Note: the PDK is modified. The flow below ran on ASAP7 with modified .lib files, in which the cells' delays, pin capacitances and power were randomly rescaled. The results are therefore not those of the original ASAP7. The other PDK files (.lef, .gds, wire RC) are unchanged.

===== config.mk =====
export PLATFORM = asap7
export DESIGN_NAME = hazard_control_unit
export DESIGN_NICKNAME = d
export VERILOG_FILES = /design/src/rtl/hazard_control_unit.sv
export SDC_FILE = /design/constraint.sdc
export NUM_CORES = 1
export LEC_CHECK = 0
export BUFFER_PORTS_ARGS = -buffer_cell BUFx2_ASAP7_75t_R
export CAP_MARGIN = 30
export CORE_MARGIN = 1
export CORE_UTILIZATION = 52
export CORNER = WC
export DETAILED_ROUTE_END_ITERATION = 10
export PLACE_DENSITY = 0.79
export SKIP_CTS_REPAIR_TIMING = 1
export SKIP_LAST_GASP = 1
export SLEW_MARGIN = 10
export SYNTH_ARGS = -nofsm -noshare
export SYNTH_HDL_FRONTEND = slang
export SYNTH_SLANG_ARGS = --single-unit
export WC_NLDM_LIB_FILES = /design/modified/asap7sc7p5t_AO_RVT_SS_nldm_211120.lib /design/modified/asap7sc7p5t_INVBUF_RVT_SS_nldm_220122.lib /design/modified/asap7sc7p5t_OA_RVT_SS_nldm_211120.lib /design/modified/asap7sc7p5t_SIMPLE_RVT_SS_nldm_211120.lib /design/modified/asap7sc7p5t_SEQ_RVT_SS_nldm_220123.lib

===== constraint.sdc =====
# times in ps, capacitances in fF
create_clock -name clk_in -period 1390 [get_ports clk_in]
set_input_delay 139 -clock clk_in [delete_from_list [all_inputs] [get_ports clk_in]]
set_output_delay 139 -clock clk_in [all_outputs]
set_load 5 [all_outputs]

===== src/rtl/hazard_control_unit.sv =====
// Core101 hazard control: tracks in-flight writers in EX/MEM/WB, selects operand
// forwarding for the IS instruction and owns the load-use / busy stall-bubble decision.

module hcu_fwd_lane (
  input  logic            issue_valid,
  input  logic            used,
  input  logic [4:0]      addr,
  input  logic [2:0]      trk,
  input  logic [2:0][4:0] rd,
  input  logic            ex_load,
  output logic [1:0]      sel,
  output logic            lu
);
  logic [2:0] hit;

  always_comb begin
    for (int i = 0; i < 3; i++)
      hit[i] = issue_valid && used && (addr != 5'd0) && trk[i] && (rd[i] == addr);
  end

  assign lu = hit[0] & ex_load;

  // Youngest writer wins; a load still in EX has no data yet, so the stall covers it.
  always_comb begin
    sel = 2'b00;
    if (hit[0])      sel = ex_load ? 2'b00 : 2'b01;
    else if (hit[1]) sel = 2'b10;
    else if (hit[2]) sel = 2'b11;
  end
endmodule

module hazard_control_unit #(
  parameter int CNT_W = 16
) (
  input  logic             clk_in,
  input  logic             rst_in,
  input  logic             hcu_issue_valid_in,
  input  logic [4:0]       hcu_rs1_addr_in,
  input  logic [4:0]       hcu_rs2_addr_in,
  input  logic             hcu_rs1_used_in,
  input  logic             hcu_rs2_used_in,
  input  logic [4:0]       hcu_rd_addr_in,
  input  logic             hcu_rd_we_in,
  input  logic             hcu_is_load_in,
  input  logic             hcu_ex_busy_in,
  input  logic             hcu_flush_in,
  output logic             hcu_stall_out,
  output logic             hcu_bubble_out,
  output logic [1:0]       hcu_fwd_a_sel_out,
  output logic [1:0]       hcu_fwd_b_sel_out,
  output logic [CNT_W-1:0] hcu_stall_count_out
);
  localparam int STAGES = 3;
  localparam int NUM_OPS = 2;

  typedef struct packed {
    logic [4:0] rd;
    logic       load;
  } ent_t;

  // Index 0 = EX, 1 = MEM, 2 = WB.
  logic [STAGES-1:0]        vld_pipe;
  ent_t [STAGES-1:0]        ent;
  logic [STAGES-1:0]        trk;
  logic [STAGES-1:0][4:0]   rd_v;
  logic [NUM_OPS-1:0][4:0]  src_addr;
  logic [NUM_OPS-1:0]       src_used;
  logic [NUM_OPS-1:0][1:0]  sel;
  logic [NUM_OPS-1:0]       lu_v;
  logic                     lu, stall, new_vld;
  ent_t                     new_ent;
  logic [CNT_W-1:0]         cnt;

  always_comb begin
    for (int i = 0; i < STAGES; i++) begin
      trk[i]  = vld_pipe[i] && (ent[i].rd != 5'd0);
      rd_v[i] = ent[i].rd;
    end
  end

  assign src_addr = {hcu_rs2_addr_in, hcu_rs1_addr_in};
  assign src_used = {hcu_rs2_used_in, hcu_rs1_used_in};

  genvar g;
  generate
    for (g = 0; g < NUM_OPS; g++) begin : g_op
      hcu_fwd_lane u_lane (
        .issue_valid (hcu_issue_valid_in),
        .used        (src_used[g]),
        .addr        (src_addr[g]),
        .trk         (trk),
        .rd          (rd_v),
        .ex_load     (ent[0].load),
        .sel         (sel[g]),
        .lu          (lu_v[g])
      );
    end
  endgenerate

  assign lu    = |lu_v;
  assign stall = hcu_issue_valid_in & (lu | hcu_ex_busy_in) & ~hcu_flush_in;

  assign hcu_stall_out       = stall;
  assign hcu_bubble_out      = hcu_flush_in | (lu & ~hcu_ex_busy_in);
  assign hcu_fwd_a_sel_out   = sel[0];
  assign hcu_fwd_b_sel_out   = sel[1];
  assign hcu_stall_count_out = cnt;

  // Flush and load-use both inject an empty EX slot; only a clean issue enters EX.
  assign new_vld = ~hcu_flush_in & ~lu & hcu_issue_valid_in & hcu_rd_we_in &
                   (hcu_rd_addr_in != 5'd0);
  assign new_ent = new_vld ? '{rd: hcu_rd_addr_in, load: hcu_is_load_in} : '0;

  always_ff @(posedge clk_in) begin
    if (rst_in) begin
      vld_pipe <= '0;
      ent      <= '0;
      cnt      <= '0;
    end else begin
      if (stall && (cnt != '1))
        cnt <= cnt + 1'b1;
      // A busy EX freezes the tracker unless a flush aborts the op.
      if (hcu_flush_in || !hcu_ex_busy_in) begin
        vld_pipe <= {vld_pipe[STAGES-2:0], new_vld};
        ent      <= {ent[STAGES-2:0], new_ent};
      end
    end
  end
endmodule


===== asap7_excerpts/config.mk =====
# From asap7/config.mk (excerpt)
# The design's config.mk overrides what is set with ?=.
export DONT_USE_CELLS          = *x1p*_ASAP7* *xp*_ASAP7*
export DONT_USE_CELLS          += SDF* ICG*
export IO_PLACER_H             ?= M4
export IO_PLACER_V             ?= M5
export PLACE_DENSITY ?= 0.60
export MIN_ROUTING_LAYER       ?= M2
export MIN_CLK_ROUTING_LAYER   ?= M4
export MAX_ROUTING_LAYER       ?= M7

===== asap7_excerpts/tech.lef =====
# From asap7/lef/asap7_tech_1x_201209.lef (excerpt)
LAYER M1
  TYPE ROUTING ;
  DIRECTION VERTICAL ;
  PITCH 0.036 ;
  WIDTH 0.018 ;
END M1
LAYER M2
  TYPE ROUTING ;
  DIRECTION HORIZONTAL ;
  WIDTH 0.018 ;
  PITCH 0.045 0.036 ;
END M2
LAYER M3
  TYPE ROUTING ;
  DIRECTION VERTICAL ;
  PITCH 0.036 ;
  WIDTH 0.018 ;
END M3
LAYER M4
  TYPE ROUTING ;
  DIRECTION HORIZONTAL ;
  PITCH 0.048 ;
  WIDTH 0.024 ;
END M4
LAYER M5
  TYPE ROUTING ;
  DIRECTION VERTICAL ;
  PITCH 0.048 ;
  WIDTH 0.024 ;
END M5
LAYER M6
  TYPE ROUTING ;
  DIRECTION HORIZONTAL ;
  PITCH 0.064 ;
  WIDTH 0.032 ;
END M6
LAYER M7
  TYPE ROUTING ;
  DIRECTION VERTICAL ;
  PITCH 0.064 ;
  WIDTH 0.032 ;
  TYPE ROUTING ;
  DIRECTION VERTICAL ;
END M7
# From asap7/lef/asap7sc7p5t_28_R_1x_220121a.lef (excerpt)
SITE asap7sc7p5t
  CLASS CORE ;
  SIZE 0.054 BY 0.270 ;
END asap7sc7p5t

===== asap7_excerpts/setRC.tcl =====
# From asap7/setRC.tcl (excerpt)
# kohm/um and fF/um, for estimates until the routed wires are extracted.
set_layer_rc -layer M2 -resistance 4.62311E-02 -capacitance 1.84542E-01
set_layer_rc -layer M3 -resistance 3.63251E-02 -capacitance 1.53955E-01
set_layer_rc -layer M4 -resistance 2.03083E-02 -capacitance 1.89434E-01
set_layer_rc -layer M5 -resistance 1.93005E-02 -capacitance 1.71593E-01
set_layer_rc -layer M6 -resistance 1.18619E-02 -capacitance 1.76146E-01
set_layer_rc -layer M7 -resistance 1.25311E-02 -capacitance 1.47030E-01
set_wire_rc -signal -resistance 3.23151E-02 -capacitance 1.73323E-01
set_wire_rc -clock -resistance 5.13971E-02 -capacitance 1.44549E-01

===== asap7_excerpts/modified/cells.lib =====
/* modified .lib (not the original values) */
/* An excerpt, not the whole library; the values are the modified ones that the flow read. Cells:
   for some kinds of gate, the type with the most total area after synthesis (run 1). It also covers
   part of the worst setup path after layout (run 1). Delay tables are given for some arcs of that
   path, cut to the rows and columns near its slews and loads. Where several tables fit an arc's
   edges, the slowest sets its delay; tables that set no delay on this path are left out. The other
   tables are samples, cut to their first index points. Units and nominal conditions, the same in
   each file, are given once. Everything else is left out. */
/* /design/modified/asap7sc7p5t_AO_RVT_SS_nldm_211120.lib (modified) */
library (asap7sc7p5t_AO_RVT_SS_nldm_211120) {
  delay_model : table_lookup;
  capacitive_load_unit (1,ff);
  leakage_power_unit : "1pW";
  time_unit : "1ps";
  voltage_unit : "1V";
  input_threshold_pct_fall : 50;
  input_threshold_pct_rise : 50;
  nom_voltage : 0.63;
  output_threshold_pct_fall : 50;
  output_threshold_pct_rise : 50;
  slew_lower_threshold_pct_fall : 10;
  slew_lower_threshold_pct_rise : 10;
  slew_upper_threshold_pct_fall : 90;
  slew_upper_threshold_pct_rise : 90;
  lu_table_template (delay_template_7x7_x1) {
    variable_1 : input_net_transition;
    variable_2 : total_output_net_capacitance;
  }
  cell (AO21x1_ASAP7_75t_R) {
    area : 0.08748;
    leakage_power () {
      value : 2664.6;
    }
    pin (Y) {
      direction : output;
      function : "(A1 * A2) + (B)";
      timing () {
        related_pin : "B";
        timing_sense : positive_unate;
        timing_type : combinational;
        when : "(!A1 * A2)";
        cell_fall (delay_template_7x7_x1) {
          index_1 ("10, 20, 40");
          index_2 ("0.72, 1.44, 2.88");
          values ( \
            "22.464, 25.6529, 31.1271", \
            "24.0815, 27.2783, 32.7526", \
            "27.3291, 30.5276, 36.0194" \
          );
        }
      }
    }
    pin (A1) {
      direction : input;
      capacitance : 0.576247;
      rise_capacitance : 0.576247;
      fall_capacitance : 0.567907;
    }
    pin (A2) {
      direction : input;
      capacitance : 0.591642;
      rise_capacitance : 0.591376;
      fall_capacitance : 0.591642;
    }
    pin (B) {
      direction : input;
      capacitance : 0.592638;
      rise_capacitance : 0.588382;
      fall_capacitance : 0.592638;
    }
  }
}
/* /design/modified/asap7sc7p5t_INVBUF_RVT_SS_nldm_220122.lib (modified) */
library (asap7sc7p5t_INVBUF_RVT_SS_nldm_211120) {
  lu_table_template (delay_template_7x7_x1) {
    variable_1 : input_net_transition;
    variable_2 : total_output_net_capacitance;
  }
  cell (BUFx2_ASAP7_75t_R) {
    area : 0.0729;
    leakage_power () {
      value : 2055.63;
    }
    pin (Y) {
      direction : output;
      function : "A";
      timing () {
        related_pin : "A";
        timing_sense : positive_unate;
        timing_type : combinational;
        cell_fall (delay_template_7x7_x1) {
          index_1 ("5, 10, 20, 40");
          index_2 ("1.44, 2.88, 5.76, 11.52");
          values ( \
            "18.8293, 21.9894, 27.3611, 37.195", \
            "19.9527, 23.1026, 28.4819, 38.3259", \
            "22.4117, 25.5728, 30.9449, 40.8063", \
            "27.1927, 30.3589, 35.7097, 45.4688" \
          );
        }
      }
    }
    pin (A) {
      direction : input;
      capacitance : 0.572345;
      rise_capacitance : 0.572345;
      fall_capacitance : 0.572204;
    }
  }
  cell (INVx1_ASAP7_75t_R) {
    area : 0.04374;
    leakage_power () {
      value : 1343.6;
    }
    pin (Y) {
      direction : output;
      function : "!A";
      timing () {
        related_pin : "A";
        timing_sense : negative_unate;
        timing_type : combinational;
        cell_rise (delay_template_7x7_x1) {
          index_1 ("5, 10");
          index_2 ("0.72, 1.44, 2.88");
          values ( \
            "6.85586, 10.0901, 16.4763", \
            "8.0768, 11.3333, 17.7269" \
          );
        }
      }
    }
    pin (A) {
      direction : input;
      capacitance : 0.711882;
      rise_capacitance : 0.711882;
      fall_capacitance : 0.711078;
    }
  }
}
/* /design/modified/asap7sc7p5t_OA_RVT_SS_nldm_211120.lib (modified) */
library (asap7sc7p5t_OA_RVT_SS_nldm_211120) {
  lu_table_template (delay_template_7x7_x1) {
    variable_1 : input_net_transition;
    variable_2 : total_output_net_capacitance;
  }
  power_lut_template (power_template_7x7_x1) {
    variable_1 : input_transition_time;
    variable_2 : total_output_net_capacitance;
  }
  cell (OA211x2_ASAP7_75t_R) {
    area : 0.11664;
    leakage_power () {
      value : 4489.44;
    }
    pin (Y) {
      direction : output;
      function : "(A1 * B * C) + (A2 * B * C)";
      timing () {
        related_pin : "C";
        timing_sense : positive_unate;
        timing_type : combinational;
        when : "(A1 * A2 * B)";
        cell_fall (delay_template_7x7_x1) {
          index_1 ("20, 40");
          index_2 ("1.44, 2.88");
          values ( \
            "66.2814, 73.2027", \
            "74.4465, 81.3289" \
          );
        }
      }
      internal_power () {
        related_pin : "C";
        when : "(!A1 * A2 * B)";
        rise_power (power_template_7x7_x1) {
          index_1 ("5, 10, 20");
          index_2 ("1.44, 2.88");
          values ( \
            "0.100943, 0.103588", \
            "0.100468, 0.103121", \
            "0.0996324, 0.102496" \
          );
        }
      }
    }
    pin (A1) {
      direction : input;
      capacitance : 0.552072;
      rise_capacitance : 0.549066;
      fall_capacitance : 0.552072;
    }
    pin (A2) {
      direction : input;
      capacitance : 0.587312;
      rise_capacitance : 0.587312;
      fall_capacitance : 0.586763;
    }
    pin (B) {
      direction : input;
      capacitance : 0.445229;
      rise_capacitance : 0.445229;
      fall_capacitance : 0.439121;
    }
    pin (C) {
      direction : input;
      capacitance : 0.45769;
      rise_capacitance : 0.45769;
      fall_capacitance : 0.449288;
    }
  }
}
/* /design/modified/asap7sc7p5t_SIMPLE_RVT_SS_nldm_211120.lib (modified) */
library (asap7sc7p5t_SIMPLE_RVT_SS_nldm_211120) {
  lu_table_template (delay_template_7x7_x1) {
    variable_1 : input_net_transition;
    variable_2 : total_output_net_capacitance;
  }
  power_lut_template (power_template_7x7_x1) {
    variable_1 : input_transition_time;
    variable_2 : total_output_net_capacitance;
  }
  cell (AND5x1_ASAP7_75t_R) {
    area : 0.11664;
    leakage_power () {
      value : 1810.87;
    }
    pin (Y) {
      direction : output;
      function : "(A * B * C * D * E)";
      timing () {
        related_pin : "C";
        timing_sense : positive_unate;
        timing_type : combinational;
        cell_fall (delay_template_7x7_x1) {
          index_1 ("40, 80, 160, 320");
          index_2 ("5.76, 11.52");
          values ( \
            "74.041, 104.382", \
            "87.2975, 117.685", \
            "105.233, 135.691", \
            "129.171, 159.822" \
          );
        }
      }
    }
    pin (A) {
      direction : input;
      capacitance : 0.533937;
      rise_capacitance : 0.531997;
      fall_capacitance : 0.533937;
    }
    pin (B) {
      direction : input;
      capacitance : 0.480725;
      rise_capacitance : 0.480725;
      fall_capacitance : 0.470226;
    }
    pin (C) {
      direction : input;
      capacitance : 0.479256;
      rise_capacitance : 0.479256;
      fall_capacitance : 0.466883;
    }
    pin (D) {
      direction : input;
      capacitance : 0.478936;
      rise_capacitance : 0.478936;
      fall_capacitance : 0.467251;
    }
    pin (E) {
      direction : input;
      capacitance : 0.521138;
      rise_capacitance : 0.521138;
      fall_capacitance : 0.506907;
    }
  }
  cell (NAND2x1_ASAP7_75t_R) {
    area : 0.08748;
    leakage_power () {
      value : 2100.99;
    }
    pin (Y) {
      direction : output;
      function : "(!A) + (!B)";
      timing () {
        related_pin : "A";
        timing_sense : negative_unate;
        timing_type : combinational;
        cell_rise (delay_template_7x7_x1) {
          index_1 ("5, 10");
          index_2 ("0.72, 1.44");
          values ( \
            "12.3789, 16.3041", \
            "13.7386, 17.6975" \
          );
        }
      }
    }
    pin (A) {
      direction : input;
      capacitance : 0.860156;
      rise_capacitance : 0.860156;
      fall_capacitance : 0.829951;
    }
    pin (B) {
      direction : input;
      capacitance : 0.859733;
      rise_capacitance : 0.859647;
      fall_capacitance : 0.859733;
    }
  }
  cell (NOR2x1_ASAP7_75t_R) {
    area : 0.08748;
    leakage_power () {
      value : 2123.47;
    }
    pin (Y) {
      direction : output;
      function : "(!A * !B)";
      timing () {
        related_pin : "A";
        timing_sense : negative_unate;
        timing_type : combinational;
        cell_rise (delay_template_7x7_x1) {
          index_1 ("5, 10, 20");
          index_2 ("0.72, 1.44");
          values ( \
            "9.06405, 12.0866", \
            "10.1249, 13.1699", \
            "11.9614, 15.0292" \
          );
        }
      }
    }
    pin (A) {
      direction : input;
      capacitance : 1.06243;
      rise_capacitance : 1.03179;
      fall_capacitance : 1.06243;
    }
    pin (B) {
      direction : input;
      capacitance : 1.07989;
      rise_capacitance : 1.07989;
      fall_capacitance : 1.07794;
    }
  }
  cell (OR2x2_ASAP7_75t_R) {
    area : 0.08748;
    pin (Y) {
      direction : output;
      function : "(A) + (B)";
      timing () {
        related_pin : "B";
        timing_sense : positive_unate;
        timing_type : combinational;
        cell_fall (delay_template_7x7_x1) {
          index_1 ("20, 40");
          index_2 ("1.44, 2.88");
          values ( \
            "31.4239, 35.6637", \
            "36.4793, 40.6856" \
          );
        }
      }
    }
    pin (A) {
      direction : input;
      capacitance : 0.529798;
      rise_capacitance : 0.5204;
      fall_capacitance : 0.529798;
    }
    pin (B) {
      direction : input;
      capacitance : 0.54524;
      rise_capacitance : 0.54524;
      fall_capacitance : 0.544113;
    }
  }
  cell (OR4x1_ASAP7_75t_R) {
    area : 0.10206;
    pin (Y) {
      direction : output;
      function : "(A) + (B) + (C) + (D)";
      timing () {
        related_pin : "C";
        timing_sense : positive_unate;
        timing_type : combinational;
        cell_fall (delay_template_7x7_x1) {
          index_1 ("10, 20");
          index_2 ("0.72, 1.44, 2.88");
          values ( \
            "46.0337, 51.1482, 59.3253", \
            "47.5475, 52.6562, 60.8359" \
          );
        }
      }
    }
    pin (A) {
      direction : input;
      capacitance : 0.620467;
      rise_capacitance : 0.620467;
      fall_capacitance : 0.61731;
    }
    pin (B) {
      direction : input;
      capacitance : 0.571066;
      rise_capacitance : 0.563899;
      fall_capacitance : 0.571066;
    }
    pin (C) {
      direction : input;
      capacitance : 0.566555;
      rise_capacitance : 0.557701;
      fall_capacitance : 0.566555;
    }
    pin (D) {
      direction : input;
      capacitance : 0.58794;
      rise_capacitance : 0.577126;
      fall_capacitance : 0.58794;
    }
  }
  cell (OR5x1_ASAP7_75t_R) {
    area : 0.11664;
    leakage_power () {
      value : 1108.66;
    }
    pin (Y) {
      direction : output;
      function : "(A) + (B) + (C) + (D) + (E)";
    }
    pin (A) {
      direction : input;
      capacitance : 0.541025;
      rise_capacitance : 0.541025;
      fall_capacitance : 0.538693;
    }
    pin (B) {
      direction : input;
      capacitance : 0.486908;
      rise_capacitance : 0.479923;
      fall_capacitance : 0.486908;
    }
    pin (C) {
      direction : input;
      capacitance : 0.485177;
      rise_capacitance : 0.476085;
      fall_capacitance : 0.485177;
    }
    pin (D) {
      direction : input;
      capacitance : 0.486611;
      rise_capacitance : 0.475901;
      fall_capacitance : 0.486611;
    }
    pin (E) {
      direction : input;
      capacitance : 0.52827;
      rise_capacitance : 0.516453;
      fall_capacitance : 0.52827;
    }
  }
  cell (XOR2x2_ASAP7_75t_R) {
    area : 0.16038;
    leakage_power () {
      value : 3324.45;
    }
    pin (Y) {
      direction : output;
      function : "(A * !B) + (!A * B)";
      timing () {
        related_pin : "A";
        timing_sense : positive_unate;
        timing_type : combinational;
        when : "!B";
        cell_rise (delay_template_7x7_x1) {
          index_1 ("5, 10, 20");
          index_2 ("1.44, 2.88, 5.76");
          values ( \
            "25.9173, 30.7077, 38.9615", \
            "27.0601, 31.8402, 40.0882", \
            "29.0287, 33.8087, 42.0434" \
          );
        }
      }
      internal_power () {
        related_pin : "B";
        when : "!A";
        rise_power (power_template_7x7_x1) {
          index_1 ("5, 10");
          index_2 ("1.44, 2.88, 5.76");
          values ( \
            "0.136187, 0.140353, 0.145034", \
            "0.135351, 0.139349, 0.144069" \
          );
        }
      }
    }
    pin (A) {
      direction : input;
      capacitance : 0.982816;
      rise_capacitance : 0.908868;
      fall_capacitance : 0.982816;
    }
    pin (B) {
      direction : input;
      capacitance : 1.04534;
      rise_capacitance : 1.04534;
      fall_capacitance : 1.03606;
    }
  }
}
/* /design/modified/asap7sc7p5t_SEQ_RVT_SS_nldm_220123.lib (modified) */
library (asap7sc7p5t_SEQ_RVT_SS_nldm_220123) {
  lu_table_template (delay_template_7x7) {
    variable_1 : input_net_transition;
    variable_2 : total_output_net_capacitance;
  }
  power_lut_template (passive_power_template_7x1) {
    variable_1 : input_transition_time;
  }
  cell (DFFHQNx1_ASAP7_75t_R) {
    area : 0.2916;
    leakage_power () {
      value : 4974.22;
    }
    pin (QN) {
      direction : output;
      function : "IQN";
      timing () {
        related_pin : "CLK";
        timing_sense : non_unate;
        timing_type : rising_edge;
        cell_fall (delay_template_7x7) {
          index_1 ("20, 40");
          index_2 ("2.88, 5.76");
          values ( \
            "104.379, 125.146", \
            "111.824, 132.595" \
          );
        }
      }
    }
    pin (CLK) {
      direction : input;
      capacitance : 0.473436;
      rise_capacitance : 0.473361;
      fall_capacitance : 0.473436;
      internal_power () {
        when : "(!D * !QN)";
        fall_power (passive_power_template_7x1) {
          index_1 ("5, 10, 20");
          values ( \
            "0.428737, 0.426739, 0.422847" \
          );
        }
      }
    }
    pin (D) {
      direction : input;
      capacitance : 0.55621;
      rise_capacitance : 0.55621;
      fall_capacitance : 0.549776;
    }
    ff (IQN,IQNN) {
      clocked_on : "CLK";
      next_state : "!D";
    }
  }
}

# results with the modified .lib
The excerpt's cells in the synthesized netlist (run 1)
{"cell_type": "DFFHQNx1", "count": 35, "total_area_um2": 10.206}
{"cell_type": "XOR2x2", "count": 20, "total_area_um2": 3.208}
{"cell_type": "OA211x2", "count": 14, "total_area_um2": 1.633}
{"cell_type": "INVx1", "count": 36, "total_area_um2": 1.575}
{"cell_type": "AO21x1", "count": 17, "total_area_um2": 1.487}
{"cell_type": "NAND2x1", "count": 15, "total_area_um2": 1.312}
{"cell_type": "AND5x1", "count": 9, "total_area_um2": 1.050}
{"cell_type": "OR5x1", "count": 9, "total_area_um2": 1.050}
{"cell_type": "NOR2x1", "count": 11, "total_area_um2": 0.962}
{"cell_type": "BUFx2", "count": 8, "total_area_um2": 0.583}
{"cell_type": "OR4x1", "count": 5, "total_area_um2": 0.510}
{"cell_type": "OR2x2", "count": 3, "total_area_um2": 0.262}
{"cell_type": "types not in the excerpt (22)", "count": 81, "total_area_um2": 9.783}
{"cell_type": "total", "count": 263, "total_area_um2": 33.621}

Worst setup path after layout (run 1), arc by arc
Extracted parasitics: loads include the wires, and delays are computed at the effective capacitance, not at the whole load.
{"block": "layout_launch", "path_type": "register -> output", "launch_clk_at_ps": 52.3}
{"cell_type": "DFFHQNx1", "arc": "CLK to QN", "edges": "rise to fall", "input_wire_delay_ps": 0.0, "input_slew_ps": 35.6, "load_cap_fF": 4.80, "arc_delay_ps": 123.5, "t_out_ps": 175.8}
{"cell_type": "AND5x1", "arc": "C to Y", "edges": "fall to fall", "input_wire_delay_ps": 0.9, "input_slew_ps": 83.9, "load_cap_fF": 2.77, "arc_delay_ps": 72.2, "t_out_ps": 248.9}
{"cell_type": "OR2x2", "arc": "B to Y", "edges": "fall to fall", "input_wire_delay_ps": 0.3, "input_slew_ps": 38.6, "load_cap_fF": 2.63, "arc_delay_ps": 39.5, "t_out_ps": 288.8}
{"cell_type": "OR4x1", "arc": "C to Y", "edges": "fall to fall", "input_wire_delay_ps": 0.3, "input_slew_ps": 19.9, "load_cap_fF": 2.80, "arc_delay_ps": 60.2, "t_out_ps": 349.3}
{"cell_type": "OA211x2", "arc": "C to Y", "edges": "fall to fall", "input_wire_delay_ps": 0.2, "input_slew_ps": 35.8, "load_cap_fF": 0.70, "arc_delay_ps": 69.2, "t_out_ps": 418.7}
{"cell_type": "AO21x1", "arc": "B to Y", "edges": "fall to fall", "input_wire_delay_ps": 0.1, "input_slew_ps": 22.5, "load_cap_fF": 0.67, "arc_delay_ps": 24.2, "t_out_ps": 443.0}
{"cell_type": "BUFx2", "arc": "A to Y", "edges": "fall to fall", "input_wire_delay_ps": 0.1, "input_slew_ps": 11.2, "load_cap_fF": 5.12, "arc_delay_ps": 27.4, "t_out_ps": 470.4}
{"block": "layout_path_end", "t_arrival_ps": 470.8, "required_ps": 1251.0, "path_slack_ps": 780.2}

# results with the modified .lib
==> summary.md, run 1 <==
| Metric | Value |
|---|---|
| Outcome | `complete, no violations` |
| Share of cells above drive strength 1 | `between 40% and 50%` |
| Final total power | `43.4 uW` |
| HPWL after DPL | `~570 microns` |
| Worst hold path class | `reg -> reg` |
| N_diodes | `0` |
| Pwr dens | `1120 mW/mm^2` |
| R2r worst-path depth | `6` |
| DRC | `0` |
| Vias per cell | `7.17` |
| Clock Pin Slew Worst Setup and Hold Paths | `approximately 36 ps` |
| Area leader, netlist | `DFFHQNx1` |
| First-pass GRT wire length | `about 1.1 mm` |
| Die footprint | `101 sq um` |
| Fillers | `roughly 380` |
| Top_reg_cell synth | `DFFHQNx1` |
| Initial DRC Count | `approximately 80` |
| Mapped Nets | `~290` |
| Netlist cell types | `34` |
| Synth top area share | `between 30% and 40%` |
| Hold wc startpoint | `hcu_stall_count_out[10]$_SDFFE_PP0P_` |
| R2r startpoint | `ent[2]$_SDFFE_PP0P_` |
| Syn Inst Count | `around 260` |
| Vias in the first global route | `2478` |
| Via count | `between 2000 and 3000` |
| Max IR drop VDD | `around 0.31 mV` |
| Final Wtd Congestion | `around 0.56` |
| I/O pin total | `46` |
| Fin. Hold Viols | `0` |
| Fin. max-slew vios | `0` |
| Wire length per cell | `between 1.5 and 2 microns` |
| Setup tns final | `0 ps` |
| Clock latency on the worst-skew pair | `53 ps` |
| # rows | `29` |
| CP max FO | `4` |
| Post-Syn Area | `roughly 34 sq um` |
| Starting density of the core | `between 50% and 60%` |
| Ys Warns | `1` |
| Num CTS Buffers | `5` |
| Total Routing Usage GR | `8.83%` |
| Crit Path Class | `reg -> out` |
| Area grow syn2layout | `14.8%` |
| Critical path endpoint category | `output port` |
| # setup viols final | `0` |
| Fin crit period | `a little over 600 ps` |
| Hold depth | `1` |
| Final nets | `331` |
| Clock Skew | `6.48 ps` |
| Seq/Total Area, Yosys | `a little under a third` |
| Clock Tree Buf Depth | `2` |
| Worst setup margin | `around 780 ps` |
| #FFs+latches synth | `35` |
| CTS tree | `done` |
| PortBufs | `45` |
| Die X | `10.0 microns` |
| CTS sink count | `35` |
| Hold Path End | `hcu_stall_count_out[10]$_SDFFE_PP0P_` |
| GRT overflow | `0` |
| Final WL | `711 microns` |
| RSZ-0062 raised after global routing | `no` |
| Critical Path RT | `between 1000 and 1500 ps` |
| Die Height | `around 10 microns` |
| Max-cap violations | `0` |
| Slew margin rel. | `between 30 and 40%` |
| Final antenna-violating net count | `0` |
| Worst r2r dst | `vld_pipe[0]$_SDFFE_PP0P_` |
| Post-synth ARST share | `0%` |
| Worst Path Arrival | `around 470 ps` |
| Flop2flop setup slack | `between 900 and 1000 ps` |
| Pre-CTS WS | `approximately 840 ps` |
| Commonest non-fill, non-tap cell in the layout | `BUFx2` |
| Fmax | `approximately 1.6 GHz` |
| Hold WS | `84.7 ps` |
| Syn avg cell area | `roughly 0.13 sq um` |
| Slew of the pin with the lowest slew margin | `~210 ps` |
| Final period util | `roughly 44%` |
| Pin count of the biggest net entering global routing | `32` |
| Area contributors post-synth | `DFFHQNx1 30%, XOR2x2 9.5%, OA211x2 4.9%, XNOR2x2 4.8%, INVx1 4.7%` |
| Clock Root Buffer | `BUFx2` |
| CP Launch Type | `register` |
| Pleak | `approximately 680 nW` |
| Most frequent cells in the layout | `50 x BUFx2, 36 x INVx1, 35 x DFFHQNx1, 20 x XOR2x2, 17 x AO21x1` |
| Core Box Area | `~63 sq um` |
| H-tree Lvls | `2` |
| Pre-Repair DR Iteration Count | `3` |
==> critical path, stage by stage (launching register included) <==
cell	delay (ps)
DFFHQNx1	124
AND5x1	72
OR2x2	40
OR4x1	60
OA211x2	69
AO21x1	24
BUFx2	27
==> sequential cells by signal, indices dropped and copies added, names as in the netlist <==
name / flops
ent: 16
vld_pipe: 3
hcu_stall_count_out: 16
==> routing by layer <==
metal / global-route usage, % / wire, microns / share of wire (%)
M3: 16.8 / 328 / 46
M2: 21.0 / 294 / 41
M4: 2.57 / 65 / 9.1
M7: 0 / 0 / 0
M5: 2.55 / 23 / 3.2
M6: 0 / 0 / 0
==> worst max-delay path by stage <==
stage | start | to | depth (start not counted)
6_report | ent[2]$_SDFFE_PP0P_ | hcu_fwd_a_sel_out[0] | 6
3_3_place_gp | hcu_rs1_addr_in[3] | hcu_fwd_a_sel_out[0] | 7
3_5_place_dp | hcu_rs1_addr_in[3] | hcu_fwd_a_sel_out[0] | 7
5_1_grt | ent[2]$_SDFFE_PP0P_ | hcu_fwd_a_sel_out[0] | 6
4_1_cts | ent[2]$_SDFFE_PP0P_ | hcu_fwd_a_sel_out[0] | 6
2_1_floorplan | ent[4]$_SDFFE_PP0P_ | hcu_fwd_a_sel_out[0] | 5
==> power by group <==
part,internal [mW],total [mW],switching (mW)
clock,0.00330,0.0112,0.00794
sequential,0.0228,0.0239,0.000864
combinational,0.00351,0.00832,0.00428
==> area by class of cell <==
class	instances	area, sq um	area share, %
Multi-Input combinational cell	183	21.2	54.9
Clock buffer	6	0.539	1.40
Inverter	37	1.63	4.23
Clock inverter	1	0.0583	0.151
Tap cell	58	1.69	4.38
Timing Repair Buffer	45	3.28	8.50
Sequential cell	35	10.2	26.4
==> metrics by stage <==
step           area [sq um]  cells  utilization [%]
2_1_floorplan          33.6    263                -
3_3_place_gp           38.0    358             60.7
3_5_place_dp           38.0    358             60.7
4_1_cts                38.6    365             61.7
5_1_grt                38.6    365             61.7
6_report               38.6    365             61.7
==> synthesized netlist by cell type (5+ instances only) <==
library cell,count
NAND2x1,15
AO21x1,17
DFFHQNx1,35
BUFx2,8
XOR2x2,20
NOR2x1,11
AND5x1,9
XNOR2x2,10
NAND3x1,5
OA211x2,14
AND3x2,5
OR5x1,9
INVx1,36
OR4x1,5
AO32x1,6
OR3x1,8
AND3x1,11
==> cell families (layout without fill, tap and decap cells) <==
group / after synthesis / count (layout) / share of synthesized area (%)
xor gates and xnor gates: 30 / 30 / 14.3
AOI/OAI and AO/OA: 51 / 51 / 17.2
DFF: 35 / 35 / 30.4
and+or+nand+nor: 102 / 102 / 31.6
buffers and inverters: 45 / 89 / 6.59
Power figures use the tool's default switching activity.
==> run 2, diff against run 1 <==
CORE_UTILIZATION = 51   (was 52)
PLACE_DENSITY = 0.81   (was 0.79)
clock period = 530 ps   (was 1390 ps; I/O delays follow)
# results with the modified .lib
==> run 2 against run 1 <==
Compared with the run above: final cell count grew 1.1%; critical path type unchanged; largest cell class unchanged; critical endpoint unchanged; first-iteration DRC count shrank 56%; highest routed layer unchanged; non-clock buffer count is 3 higher; count of clock-buffer cells in the layout up 2.
==> summary.md, run 2 (synthesized netlist as in run 1, its figures left out) <==
| Metric | Value |
|---|---|
| Outcome | `complete, no violations` |
| H-tree Lvls | `2 (unchanged)` |
| Max IR drop VDD | `0.845 mV (+170%)` |
| R2r worst-path depth | `6 (unchanged)` |
| Fin. Hold Viols | `0 (unchanged)` |
| Die footprint | `102 sq um (+1.6%)` |
| Via count | `2627 (+0.34%)` |
| Area grow syn2layout | `16.0%` |
| PortBufs | `45 (unchanged)` |
| WL M4 | `85 microns (+31%)` |
| CTS sink count | `35 (unchanged)` |
| Storage element area | `10.2 sq um (unchanged)` |
| Pwr dens | `2990 mW/mm^2 (+170%)` |
| Final period util | `between 90% and 100%` |
| Most frequent cells in the layout | `54 x BUFx2, 36 x INVx1, 35 x DFFHQNx1, 20 x XOR2x2, 17 x AO21x1` |
| Final nets | `334 (+0.91%)` |
| Share of cells above drive strength 1 | `42.1% (+0.75 points)` |
| Wire length per cell | `1.89 microns (-3.0%)` |
| N_diodes | `0 (unchanged)` |
| Vias in the first global route | `2407 (-2.9%)` |
| Clock latency on the worst-skew pair | `52 ps (about the same)` |
| M3 wire len | `297 microns (-9.5%)` |
| Placed cell area | `38.2 sq um (+0.58%)` |
| Crit Path Class | `reg -> out` |
| Clock Pin Slew Worst Setup and Hold Paths | `35 ps (about the same)` |
| Final WL | `697 microns (-2.0%)` |
| Pre-Repair DR Iteration Count | `3 (unchanged)` |
| CP Launch Type | `register` |
| Vias per cell | `7.12 (-0.74%)` |
| Multi-input gate area | `21.2 sq um (unchanged)` |
| Starting density of the core | `53.4% (-0.36 points)` |
| Slew of the pin with the lowest slew margin | `216 ps (+1.31 ps)` |
| RSZ-0062 raised after global routing | `no` |
| Clock Skew | `5.08 ps (-1.39 ps)` |
| Die X | `10.1 microns (+0.79%)` |
| Hold depth | `2 (+1)` |
| Setup tns final | `0 ps (unchanged)` |
| Worst Path Arrival | `456 ps (-14 ps)` |
| Critical path's slowest cell | `DFFHQNx1` |
| Fin. max-slew vios | `0 (unchanged)` |
| CP max FO | `4 (unchanged)` |
| Final antenna-violating net count | `0 (unchanged)` |
| # rows | `29 (unchanged)` |
| # setup viols final | `0 (unchanged)` |
| Final Wtd Congestion | `0.600 (+7.5%)` |
| Slew margin rel. | `32.5% (-0.41 points)` |
| First-pass GRT wire length | `1.12 mm (-2.0%)` |
| Fin crit period | `around 500 ps` |
| Pleak | `684 nW (+1.2%)` |
| Flop2flop setup slack | `57 ps (-843 ps)` |
| Worst hold path class | `in -> reg` |
| Fillers | `339 (-12%)` |
| Critical Path RT | `477 ps (-774 ps)` |
| Post-Layout Inst Area | `39.0 sq um (+1.1%)` |
| CP Cell Sequence | `AND5x1, OR2x2, OR4x1, OA211x2, AO21x1, BUFx2` |
| R2r startpoint | `hcu_stall_count_out[2]$_SDFFE_PP0P_` |
| Clock Root Buffer | `BUFx2` |
| DRC | `0 (unchanged)` |
| CTS tree | `done` |
| Total Routing Usage GR | `8.64% (-0.19 points)` |
| Pin count of the biggest net entering global routing | `32 (unchanged)` |
| Critical path endpoint category | `output port` |
| Fmax | `1.96 GHz` |
| Num CTS Buffers | `5 (unchanged)` |
| GRT overflow | `0 (unchanged)` |
| Commonest non-fill, non-tap cell in the layout | `BUFx2` |
| Hold Path End | `ent[3]$_SDFFE_PP0P_` |
| HPWL after DPL | `559 microns (-1.4%)` |
| Worst r2r dst | `hcu_stall_count_out[3]$_SDFFE_PP0P_` |
| Initial DRC Count | `34 (-56%)` |
| Core Box Area | `63.0 sq um (+0.68%)` |
| CP max stage delay | `115 ps (-8 ps)` |
| Clock Tree Buf Depth | `2 (unchanged)` |
| I/O pin total | `46 (unchanged)` |
| Max-cap violations | `0 (unchanged)` |
| M2 WL | `285 microns (-3.1%)` |
| Die Height | `10.1 microns (+0.79%)` |
| Hold wc startpoint | `hcu_rd_addr_in[2]` |
## run 2: changes by cell type in the layout (fill, tap and decap cells not counted)
cell and delta:
BUFx2 +4, BUFx8 +1, INVx2 -1
## run 2: per-stage QoR
step / util, % / worst slack (ps) / instances / hold slack, ps / power [mW]
floorplan: - / 74.6 / 263 / 57.9 / 0.0802
global placement: 60.7 / 62.9 / 361 / 76.6 / 0.0853
detailed placement: 60.7 / 57.5 / 361 / 75.4 / 0.0854
CTS: 61.9 / 20.1 / 369 / 11.1 / 0.117
global route: 61.9 / 7.19 / 369 / 10.5 / 0.120
finish: 61.9 / 20.6 / 369 / 12.9 / 0.117
## run 2: worst max-delay path by stage
stage	start	to	slack (ps)	cells after the start
finish	ent[4]$_SDFFE_PP0P_	hcu_fwd_a_sel_out[0]	21	6
floorplan	hcu_stall_count_out[0]$_SDFFE_PP0P_	hcu_stall_count_out[3]$_SDFFE_PP0P_	75	6
detailed placement	hcu_stall_count_out[2]$_SDFFE_PP0P_	hcu_stall_count_out[3]$_SDFFE_PP0P_	57	6
CTS	ent[4]$_SDFFE_PP0P_	hcu_fwd_a_sel_out[0]	20	6
global route	ent[4]$_SDFFE_PP0P_	hcu_fwd_a_sel_out[0]	7	6
global placement	hcu_stall_count_out[2]$_SDFFE_PP0P_	hcu_stall_count_out[3]$_SDFFE_PP0P_	63	6
## run 2: worst max-delay path: cells and delay by family, from the launching register on
| kind | cells | cell delay (ps) |
|---|---|---|
| flip-flops | 1 | 115 |
| AND/OR/NAND/NOR | 3 | 168 |
| buffers and inverters | 1 | 27 |
| AO/OA/AOI/OAI | 2 | 92 |
## run 2: per-layer routing
metal,GRT usage (%),vias to the layer above,share of wire [%]
M5,3.21,0,4.0
M3,14.8,196,43
M7,0,-,0
M4,2.47,28,12
M2,21.9,1361,41
M6,0,0,0
M1,-,1042,-
## run 2: area by class of cell
type / count / area share, %
Tap cell: 58 / 4.33
Timing Repair Buffer: 48 / 8.97
Inverter: 37 / 4.19
Sequential cell: 35 / 26.2
Multi-Input combinational cell: 183 / 54.3
Clock buffer: 8 / 2.02
## run 2: report_power, final
part | internal, mW | switching, mW | leakage, nW
clock network | 0.0127 | 0.0208 | 13.4
registers | 0.0599 | 0.00209 | 143
logic | 0.00928 | 0.0114 | 528
total | 0.0819 | 0.0343 | 684
